## src/rtl/sqr_seq_pkg.sv

```systemverilog
// Pixel-math package shared by the sequential square-root and squarer units:
// default operand width, half-width helper, all-ones helper and FSM states.
package sqr_seq_pkg;

    localparam int BIT_WIDTH_DEF = 12;

    typedef enum logic {
        ST_IDLE = 1'b0,
        ST_RUN  = 1'b1
    } state_t;

    // Root width (and iteration count) for a given result width.
    function automatic int half_width(input int w);
        return w / 2;
    endfunction

    // All-ones pattern in the low w bits; callers cast it to their width.
    function automatic logic [63:0] all_ones(input int w);
        return {64{1'b1}} >> (64 - w);
    endfunction

endpackage

```

## src/rtl/sqr_seq_sat_add_unsigned.sv

```systemverilog
// W-bit unsigned adder that clamps to all ones on carry-out and reports
// the carry, so callers can keep a sticky overflow flag.
module sat_add_unsigned #(
    parameter int W = 12
) (
    input  logic [W-1:0] a,
    input  logic [W-1:0] b,
    output logic [W-1:0] sum,
    output logic         carry
);

    logic [W:0] raw;

    function automatic logic [W-1:0] saturate(input logic [W:0] full);
        return full[W] ? {W{1'b1}} : full[W-1:0];
    endfunction

    // Full-width add, then clamp on carry-out.
    always_comb begin
        raw   = {1'b0, a} + {1'b0, b};
        carry = raw[W];
        sum   = saturate(raw);
    end

endmodule

```

## src/rtl/sqr_seq.sv

```systemverilog
// Sequential squarer: x_out = x_in*x_in + r_in, one root bit per cycle,
// MSB first, saturating to all ones. finish is the idle level shared with
// the square-root unit so the two can be chained.
module sqr_seq
    import sqr_seq_pkg::*;
#(
    parameter int BIT_WIDTH = BIT_WIDTH_DEF
) (
    input  logic                 clk,
    input  logic                 reset,
    input  logic [BIT_WIDTH-1:0] x_in,
    input  logic [BIT_WIDTH-1:0] r_in,
    input  logic                 start,
    output logic [BIT_WIDTH-1:0] x_out,
    output logic                 finish,
    output logic                 done,
    output logic                 overflow
);

    localparam int H  = half_width(BIT_WIDTH);
    localparam int IW = ($clog2(H) < 1) ? 1 : $clog2(H);
    localparam logic [BIT_WIDTH-1:0] ONES = BIT_WIDTH'(all_ones(BIT_WIDTH));

    state_t               state, state_nxt;
    logic [BIT_WIDTH-1:0] acc, acc_nxt;
    logic [H-1:0]         root, root_nxt;
    logic [IW-1:0]        i, i_nxt;
    logic                 ovf, ovf_nxt;
    logic                 done_r, done_nxt;

    logic [BIT_WIDTH-1:0] addend;
    logic [BIT_WIDTH-1:0] sum_sat;
    logic                 carry;

    // Partial product for the current root bit: root << i when root[i] is set.
    // root < 2^H and i < H, so the shifted value always fits BIT_WIDTH bits.
    always_comb begin
        addend = '0;
        if (root[i]) begin
            addend = BIT_WIDTH'(root) << i;
        end
    end

    sat_add_unsigned #(
        .W(BIT_WIDTH)
    ) u_acc_add (
        .a     (acc),
        .b     (addend),
        .sum   (sum_sat),
        .carry (carry)
    );

    // State, accumulator, root latch, bit index, sticky overflow and done pulse.
    always_ff @(posedge clk or posedge reset) begin
        if (reset) begin
            state  <= ST_IDLE;
            acc    <= '0;
            root   <= '0;
            i      <= '0;
            ovf    <= 1'b0;
            done_r <= 1'b0;
        end else begin
            state  <= state_nxt;
            acc    <= acc_nxt;
            root   <= root_nxt;
            i      <= i_nxt;
            ovf    <= ovf_nxt;
            done_r <= done_nxt;
        end
    end

    // Next-state: accept start only while idle, then H accumulate steps.
    always_comb begin
        state_nxt = state;
        acc_nxt   = acc;
        root_nxt  = root;
        i_nxt     = i;
        ovf_nxt   = ovf;
        done_nxt  = 1'b0;
        case (state)
            ST_IDLE: begin
                if (start) begin
                    state_nxt = ST_RUN;
                    root_nxt  = x_in[H-1:0];
                    i_nxt     = IW'(H - 1);
                    // A nonzero upper half means x_in >= 2^H, so the square
                    // cannot fit: preset the saturated result.
                    if (x_in[BIT_WIDTH-1:H] != '0) begin
                        acc_nxt = ONES;
                        ovf_nxt = 1'b1;
                    end else begin
                        acc_nxt = r_in;
                        ovf_nxt = 1'b0;
                    end
                end
            end
            ST_RUN: begin
                if (ovf) begin
                    acc_nxt = ONES;
                end else begin
                    acc_nxt = sum_sat;
                    ovf_nxt = carry;
                end
                i_nxt = i - IW'(1);
                if (i == '0) begin
                    state_nxt = ST_IDLE;
                    done_nxt  = 1'b1;
                end
            end
            default: state_nxt = ST_IDLE;
        endcase
    end

    assign x_out    = acc;
    assign overflow = ovf;
    assign done     = done_r;
    assign finish   = (state == ST_IDLE);

endmodule
```

## config.mk

```make
export PLATFORM = ihp-sg13g2
export DESIGN_NAME = sqr_seq
export DESIGN_NICKNAME = d
export VERILOG_FILES = /design/src/rtl/sqr_seq_pkg.sv /design/src/rtl/sqr_seq_sat_add_unsigned.sv /design/src/rtl/sqr_seq.sv
export SDC_FILE = /design/constraint.sdc
export NUM_CORES = 1
export LEC_CHECK = 0
export BUFFER_PORTS_ARGS = -buffer_cell sg13g2_buf_2
export CORE_ASPECT_RATIO = 0.9
export CORE_MARGIN = 20
export CORE_UTILIZATION = 30
export DETAILED_ROUTE_END_ITERATION = 16
export HOLD_SLACK_MARGIN = 0.15
export PLACE_DENSITY = 0.6
export SLEW_MARGIN = 15
export SYNTH_ARGS = -nofsm -noshare
export SYNTH_HDL_FRONTEND = slang
export SYNTH_SLANG_ARGS = --single-unit
export TNS_END_PERCENT = 1
```

## constraint.sdc

```tcl
create_clock -name clk -period 5 [get_ports clk]
set_input_delay 0.75 -clock clk [delete_from_list [all_inputs] [get_ports clk]]
set_output_delay 0.75 -clock clk [all_outputs]
set_load 0.01 [all_outputs]
```

# Yosys cells after proc, flatten, opt, wreduce, memory -nomap -nowiden
# Cells that the tools add are included.
[op_classes] n_div=0 shift=1 reduce_logical=3 addsub=2 n_lt_le_gt_ge=1 eq_ne=1 muxes=19 n_mul=0 bitwise=1
[ops] cell="two-way mux 12 bit" count=5
[ops] cell="one-hot mux 12 bit (2 select lines)" count=1
[ops] cell="adder 12 x 12 -> 13 bit" count=1
[ops] cell="left shift 6 x 3 -> 12 bit" count=1
[ops] cell="two-way mux 1 bit" count=8
[ops] cell="one-hot mux 3 bit (2 select lines)" count=1
[ops] cell="nonzero test 6 bit" count=1
[ops] cell="less-than comparator 3 x 4 -> 1 bit, second input constant" count=1
[ops] cell="one-hot mux 1 bit (2 select lines)" count=2
[ops] cell="binary-select mux 1 bit (select 3 bit)" count=1
[ops] cell="zero test 3 bit" count=1
[ops] cell="two-way mux 3 bit" count=1
[ops] cell="subtractor 3 x 1 -> 3 bit, second input constant" count=1
[ops] cell="!= test 2 bit, second input constant" count=1
[ops] cell="AND reduction 2 bit" count=1
[ops] cell="NOT 1 bit" count=1
[totals] output_inout_bits=15 rom_bits=0 in_bits=27 latchBits=0 ff_bits=24 n_memories=0 ram_bits=0

# Longest topological paths before layout
# Gate-level depths: netlist (run 1).
[logic_depth] depth_word=7 depth_mapped=14 ltp_nobuf=11

# By module
# A second synthesis (run 1) with hierarchy kept.
[hier_totals] hier_cells=279 hier_area_um2=3762.8
[by_module_without_submodules] mod="sqr_seq" cells_each=161 area_each_um2=2561.7 seq_area_each_um2=1175.7 n_inst=1
[by_module_without_submodules] mod="sat_add_unsigned" cells_each=118 area_each_um2=1201.1 seq_area_each_um2=0.0 n_inst=1

# Least setup slack after synthesis (run 1)
# No wires, ideal clock.
[synth_timing] path_type="register -> register" from="register i[0]" to="register acc[0], in the netlist x_out[0]" setup_time_ps=131 n_path_buf=3 setup_slack_ps=2881 stages_incl_launch_ff=15 arrival_ps=1988 synth_period_minus_slack_ps=2119 t_required_ps=4869 cell_sequence="dfrbpq_1 -> buf_8 -> buf_4 -> nor2b_1 -> nand3_1 -> a221oi_1 -> buf_1 -> a21oi_1 -> o21ai_1 -> nand3_1 -> a221oi_1 -> a21o_2 -> and3_2 -> o21ai_1 -> a22oi_1"
[synth_via] elab_chain_cells=7
[synth_lines] item="start, declared" line_no="sqr_seq.sv:27" text="logic [IW-1:0] i, i_nxt;"
[synth_lines] item="start signal, assigned" line_no="sqr_seq.sv:66" text="i <= i_nxt;"
[synth_lines] item="binary-select mux 1 bit (select 3 bit)" line_no="sqr_seq.sv:39" text="if (root[i]) begin"
[synth_lines] item="two-way mux 1 bit (implied by the code)" line_no="sqr_seq.sv:39"
[synth_lines] item="two-way mux 12 bit (*)" line_no="sqr_seq.sv:39"
[synth_lines] item="adder 12 x 12 -> 13 bit (*)" line_no="sqr_seq_sat_add_unsigned.sv:20" text="raw = {1'b0, a} + {1'b0, b};"
[synth_lines] item="two-way mux 12 bit (*)" line_no="sqr_seq_sat_add_unsigned.sv:15" text="return full[W] ? {W{1'b1}} : full[W-1:0];"
[synth_lines] item="two-way mux 12 bit (*)" line_no="sqr_seq.sv:98" text="if (ovf) begin"
[synth_lines] item="one-hot mux 12 bit (2 select lines) (*)" line_no="sqr_seq.sv:80" text="case (state)"
[synth_lines] item="end signal, assigned" line_no="sqr_seq.sv:64" text="acc <= acc_nxt;"
[synth_lines] item="end, declared" line_no="sqr_seq.sv:25" text="logic [BIT_WIDTH-1:0] acc, acc_nxt;"
# Every way passes the cells marked *; elsewhere a longest branch is shown, timed or not. The select of a mux whose other input is x is not followed.
# A chain may end at the register's enable or synchronous reset.

# Worst setup path in the final report (run 1)
[layout_timing] from="register i[0]" to="register acc[1], in the netlist x_out[1]"
# The elaborated chain is that of the path after synthesis.

==> reports/summary.txt, run 1 <==
Compound-Gate Fraction of Synth Area: 0.207
Final Net Count: 340
CTS Buf Count: 5
Finish-stage setup viols: 0
row cnt: 27
GRT Util Overall: 0.0496
Distinct cells, synth: 31
R2R Path Start: i[0]
share of layout cells above drive strength 1: 0.161
CP Data Arrival Time: 2.90 ns
number of cells on the worst reg-to-reg path: 12
Hold Path End: root[1]
Setup Crit Path Kind: reg2reg
clock root buffer: buf_4
Multi-input gate area: 2250 um2
simple-gate share of the synthesized area: 0.232
Max-cap violations: 0
Port Buffers: 41
Final Cycle Share: 0.568
largest net degree at the start of global routing: 9
# fillers: 828
Remaining DRCs: 0
Final TNS setup: 0 ns
post_cts resized: 0
Core Util, Final: 0.345
DPL Wire Length: 6760 um
die width: 157 um
worst hold path depth: 2
result of the run: finished clean
GRT busiest layer: Metal2
final-report hold violation count: 0
H-Tree Depth: 2
main combinational cell family by area after synthesis: simple AND/OR/NAND/NOR gates
Clock transition at path regs: 0.05 ns
leakage: 498 nW
Worst-Skew Late Latency: 0.20 ns
# IOs: 42
Worst Hold Class: reg2reg
Post-CTS Setup Repair Bufs: 0
Metal2 Use GR: 0.112
area share of the largest cell type after synthesis: 0.318
register area: 1180 um2
via/cell ratio: 6.57
Mapped Area: 3700 um2
Clock Sinks: 24
post-synthesis xor/xnor area fraction: 0.0707
register area share after synthesis: 0.318
CTS tree: built
area delta synth->final: 11.0%
Routed WL per cell: 26.8 um
DR iter-0 viols: 115
most frequent cells in the layout: buf_2 (41), nor2_1 (26), dfrbpq_1 (24)
initial antenna violation count: 0
Placed Instances: 306
area leader, netlist: dfrbpq_1
Reg2Reg Setup Slack: 2.16 ns
fmax: 352 MHz
Max FO, Critical Path: 8
Cell Count, Final, Fillers Out: 311
Max IR drop VDD: 3.34 mV
critical path startpoint category: flip-flop
worst hold start: root[1]
antenna viol nets, final: 0
GRT overflow: 0
clk_skew: 0.00639 ns
syn_area_per_cell: 14.0 um2
number of detailed-route iterations in the first pass: 4
Metal4 Resource Use GR: 0
Tmin final: 2.84 ns
PwrDens: 274 nW/um2
# diodes: 0
Yosys warnings: 1
Required @ worst endpoint: 5.06 ns
Worst-Margin Slew: 0.446 ns
die height: 145 um
full die area: 22,800 um2
final instance area: 4100 um2
Setup crit start: i[0]
CP Capture Type: flip-flop
commonest non-fill, non-tap cell in the layout: buf_2
Initial Util: 0.310
Slew Limit Headroom: 0.822
max-fanout violation count: 0
Synth Register Bits: 24
tapcell count: 0
Crit Reg-Reg Endpoint: x_out[1]
clock tree buffer depth: 2
fin. max-slew vios: 0
multiplexer share of the synthesized area: 0.0997
first-pass GRT wire length: 13,000 um
post-synthesis cell count: 264
Synth area leaders: dfrbpq_1 (32%), mux2_1 (6.9%), xnor2_1 (6.3%)
Metal3 Use GR: 0.0881
Mapped Nets: 291
CORE AREA: 11,900 um2
DR vias: 2,043
WL final: 8330 um
vias in the first global route: 2,062
RD Place Congestion: 0.517
DP Area: 4030 um2
RSZ-0062 raised after global routing: no
CTS hold repair buffers: 0
## critical path, stage by stage, from the launching register on
cell      delay, ns
dfrbpq_1       0.28
buf_1          0.28
mux2_1         0.17
nand3_1        0.21
a221oi_1       0.38
nor2_1         0.13
nor3_2         0.11
nand3_1        0.20
a221oi_1       0.27
a21o_2         0.18
and3_2         0.16
o21ai_1        0.21
a22oi_1        0.13
## final cells by class
| type | count | share of cell area |
|---|---|---|
| clock buffers | 5 | 0.0177 |
| inverters | 20 | 0.0265 |
| multi-input cells | 204 | 0.549 |
| flip-flops and latches | 24 | 0.286 |
| repair buffers | 58 | 0.121 |
## registers in the layout, summed over array words and instances (netlist names)
signal	flops
done	1
i	3
overflow	1
root	6
state	1
x_out	12
## cell usage after synthesis
| library cell | instances |
|---|---|
| a21o_1 | 7 |
| a21o_2 | 1 |
| a21oi_1 | 23 |
| a221oi_1 | 11 |
| a22oi_1 | 12 |
| and2_1 | 6 |
| and3_1 | 4 |
| and3_2 | 1 |
| buf_1 | 9 |
| buf_2 | 3 |
| buf_4 | 3 |
| buf_8 | 1 |
| dfrbpq_1 | 24 |
| inv_1 | 20 |
| mux2_1 | 14 |
| mux4_1 | 3 |
| nand2_1 | 17 |
| nand2b_1 | 3 |
| nand3_1 | 9 |
| nand3b_1 | 2 |
| nand4_1 | 2 |
| nor2_1 | 26 |
| nor2_2 | 1 |
| nor2b_1 | 10 |
| nor3_1 | 10 |
| nor3_2 | 1 |
| o21ai_1 | 18 |
| or2_1 | 2 |
| or4_1 | 3 |
| xnor2_1 | 16 |
| xor2_1 | 2 |
## how the worst max path moves through the flow
stage / slack [ns] / depth (start not counted) / end
2_1_floorplan: 2.88 / 14 / x_out[0]
3_3_place_gp: 2.33 / 12 / x_out[3]
3_5_place_dp: 2.23 / 12 / x_out[2]
4_1_cts: 2.21 / 12 / x_out[1]
5_1_grt: 1.97 / 12 / x_out[4]
6_report: 2.16 / 12 / x_out[1]
## through the flow
stage               power, mW  setup WS (ns)  hold WS (ns)
global placement         1.03           2.33         0.325
finish                   1.13           2.16         0.334
global route             1.21           1.97         0.359
floorplan               0.914           2.88         0.320
CTS                      1.12           2.21         0.342
detailed placement       1.03           2.23         0.326
## logic make-up after synthesis
kind of cell	Yosys count
and+or+nand+nor	97
AOI/OAI and AO/OA	72
buffers and inverters	36
DFF	24
xor gates and xnor gates	18
muxes	17
## per-layer routing
layer | wire (um) | share of wire | up-vias
Metal5 | 4 | 0.00048 | -
Metal4 | 162 | 0.019 | 2
Metal3 | 4070 | 0.49 | 49
Metal2 | 4090 | 0.49 | 935
Metal1 | - | - | 1057
## report_power, final
part / internal, mW / switching [mW] / total [mW]
registers: 0.305 / 0.0393 / 0.344
logic: 0.319 / 0.379 / 0.698
clock network: 0.0370 / 0.0454 / 0.0828
(Power assumes the default switching activity.)
==> inputs of run 2 (changes only) <==
ABC_AREA = 1   (was unset)
PLACE_DENSITY = 0.62   (was 0.6)
clock period = 2.4 ns   (was 5 ns; I/O delays follow)
==> run 2 against run 1 <==
Utilization rose by 1.2 points. Clock-buffer cell count did not move. Total power rose by 110%. First-iteration DRC count fell by 59%. Die area fell by 9.1%. Largest power group unchanged.
==> reports/summary.txt, run 2 <==
largest net degree at the start of global routing: 9
DR vias: 1,650
result of the run: finished clean
worst hold start: x_out[1]
Cell Chain, Critical Path: buf_2, nand2_1, inv_1, o21ai_1, nand2_2, nand3_1, nor2b_1, nand2_2, nand2_2, nand2_2, nand2_2, nand2_2, nand3_1, nand3_1, nand3_1, nand3_1, nand3_1, nand2_2, buf_1, a22oi_1
CP Capture Type: flip-flop
Placed Instances: 298
Crit-path slowest cell: dfrbpq_2
clock tree buffer depth: 2
Cell Count, Final, Fillers Out: 304
final-report hold violation count: 0
Mapped Area: 3240 um2
fmax: 455 MHz
clk_skew: 0.00488 ns
# fillers: 713
Routed WL per cell: 22.8 um
Tmin final: 2.20 ns
H-Tree Depth: 2
WL final: 6940 um
Slew Limit Headroom: 0.895
Max IR drop VDD: 20.4 mV
Clock transition at path regs: 0.05 ns
Setup Crit Path Kind: reg2reg
Synth area leaders: dfrbpq_1 (36%), nand2_1 (12%), o21ai_1 (6.2%)
Worst-Margin Slew: 0.264 ns
Worst-Skew Late Latency: 0.19 ns
Worst Hold Class: reg2reg
DPL Wire Length: 5820 um
WL Metal3: 3290 um
Final Power: 2.32 mW
post-synthesis cell count: 251
Port Buffers: 41
crit-path most repeated cell: nand2_2
wl on Metal2: 3600 um
Setup crit start: i[0]
Mapped Nets: 278
row cnt: 25
CP delay by family, top: simple AND/OR/NAND/NOR gates
vias in the first global route: 1,696
CP peak stage delay: 0.23 ns
Yosys warnings: 1
Finish-stage setup viols: 0
commonest non-fill, non-tap cell in the layout: nand2_1
PwrDens: 629 nW/um2
Routed Metal4 length: 54 um
area delta synth->final: 13.8%
fin. max-slew vios: 0
CTS hold repair buffers: 0
via/cell ratio: 5.43
share of layout cells above drive strength 1: 0.234
# IOs: 42
most frequent cell after synthesis: nand2_1
leakage: 428 nW
most frequent cells in the layout: nand2_1 (51), buf_2 (42), inv_1 (24)
full die area: 20,700 um2
most common flop cell mapped by yosys: dfrbpq_1
Clock Sinks: 24
GRT overflow: 0
Remaining DRCs: 0
register area share after synthesis: 0.362
syn_area_per_cell: 12.9 um2
# diodes: 0
max reg flops: 12
RD Place Congestion: 0.518
DR iter-0 viols: 47
Required @ worst endpoint: 2.46 ns
clock root buffer: buf_4
max-fanout violation count: 0
CTS Buf Count: 5
Core Util, Final: 0.357
area leader, netlist: dfrbpq_1
tapcell count: 0
initial antenna violation count: 0
Initial Util: 0.314
area share of the largest cell type after synthesis: 0.362
CP Data Arrival Time: 2.26 ns
first-pass GRT wire length: 10,500 um
critical path startpoint category: flip-flop
die width: 150 um
antenna viol nets, final: 0
Final Cycle Share: 0.915
Max-cap violations: 0
R2R Path Start: i[0]
die height: 139 um
CORE AREA: 10,300 um2
Distinct cells, synth: 26
Final Net Count: 333
Critical path buffers and inverters: 3
CTS tree: built
Post-synth top cells: nand2_1 (52), dfrbpq_1 (24), inv_1 (24)
GRT Util Overall: 0.0456
Max FO, Critical Path: 8
Synth Register Bits: 24
number of detailed-route iterations in the first pass: 4
## run 2: changes by cell type in the layout (fill, tap and decap cells not counted), sizes merged, moves of 6 or more
cell    change
a22oi       -9
nand2      +48
inv         +8
a221oi     -11
nand3      +10
nor2        -6
nor3        -8
mux2        -9
a21o        -8
xnor2      -10
## run 2: what timing repair did
item / CTS / global route
endpoints found under the hold margin: 0 / 0
gates resized for setup: 0 / 5
setup buffers: 0 / 1
setup endpoints to repair: 0 / 12
## run 2: power breakdown
part / switching, mW / internal (mW) / total [mW]
clock: 0.0878 / 0.0770 / 0.165
sequential: 0.103 / 0.761 / 0.863
combinational: 0.755 / 0.540 / 1.29
total: 0.945 / 1.38 / 2.32
## run 2: worst reg2reg max path, stage by stage, from the launching register on
cell and delay [ns]:
dfrbpq_2 0.23, buf_2 0.12, nand2_1 0.07, inv_1 0.05, o21ai_1 0.16, nand2_2 0.15
nand3_1 0.09, nor2b_1 0.16, nand2_2 0.08, nand2_2 0.04, nand2_2 0.05, nand2_2 0.04
nand2_2 0.05, nand3_1 0.06, nand3_1 0.11, nand3_1 0.08, nand3_1 0.12, nand3_1 0.08
nand2_2 0.13, buf_1 0.12, a22oi_1 0.07
## run 2: kinds of logic after synthesis
| kind of cell | after synthesis | synth area share |
|---|---|---|
| AND/OR/NAND/NOR | 133 | 0.345 |
| AO/OA/AOI/OAI | 45 | 0.129 |
| buffers and inverters | 33 | 0.0867 |
| flip-flops | 24 | 0.362 |
| XOR/XNOR | 11 | 0.0492 |
| multiplexers | 5 | 0.0280 |
## run 2: final cells by class
type                            instances  area [um2]  area share
Inverter                               28         185      0.0501
Timing Repair Buffer                   53         461       0.125
Clock buffer                            5        72.6      0.0197
Sequential cell                        24        1180       0.319
Multi-Input combinational cell        194        1790       0.486
## run 2: metal layers
metal	share of wire	up-vias	GRT usage
Metal1	-	935	-
Metal2	0.52	707	0.101
Metal3	0.47	8	0.0830
Metal4	0.0078	0	0
Metal5	0	-	0
## run 2: path summary, 6_finish.rpt
check	to	cells past startpoint	slack (ns)
max in group asynchronous	x_out[1]	4	1.43
worst min-delay path	x_out[1]	2	0.31
worst max register to register	x_out[5]	20	0.20
worst min register to register	x_out[1]	2	0.31
min in group asynchronous	x_out[11]	2	0.55
worst max-delay path	x_out[5]	20	0.20
## run 2: through the flow
step | worst slack [ns] | area (um2) | setup TNS [ns] | hold slack (ns)
after floorplan | 0.474 | 3240 | 0 | 0.293
after global placement | 0.191 | 3600 | 0 | 0.300
after detailed placement | 0.143 | 3600 | 0 | 0.299
after CTS | 0.116 | 3670 | 0 | 0.319
after global routing | -0.000405 | 3690 | -0.000444 | 0.318
final | 0.204 | 3690 | 0 | 0.314
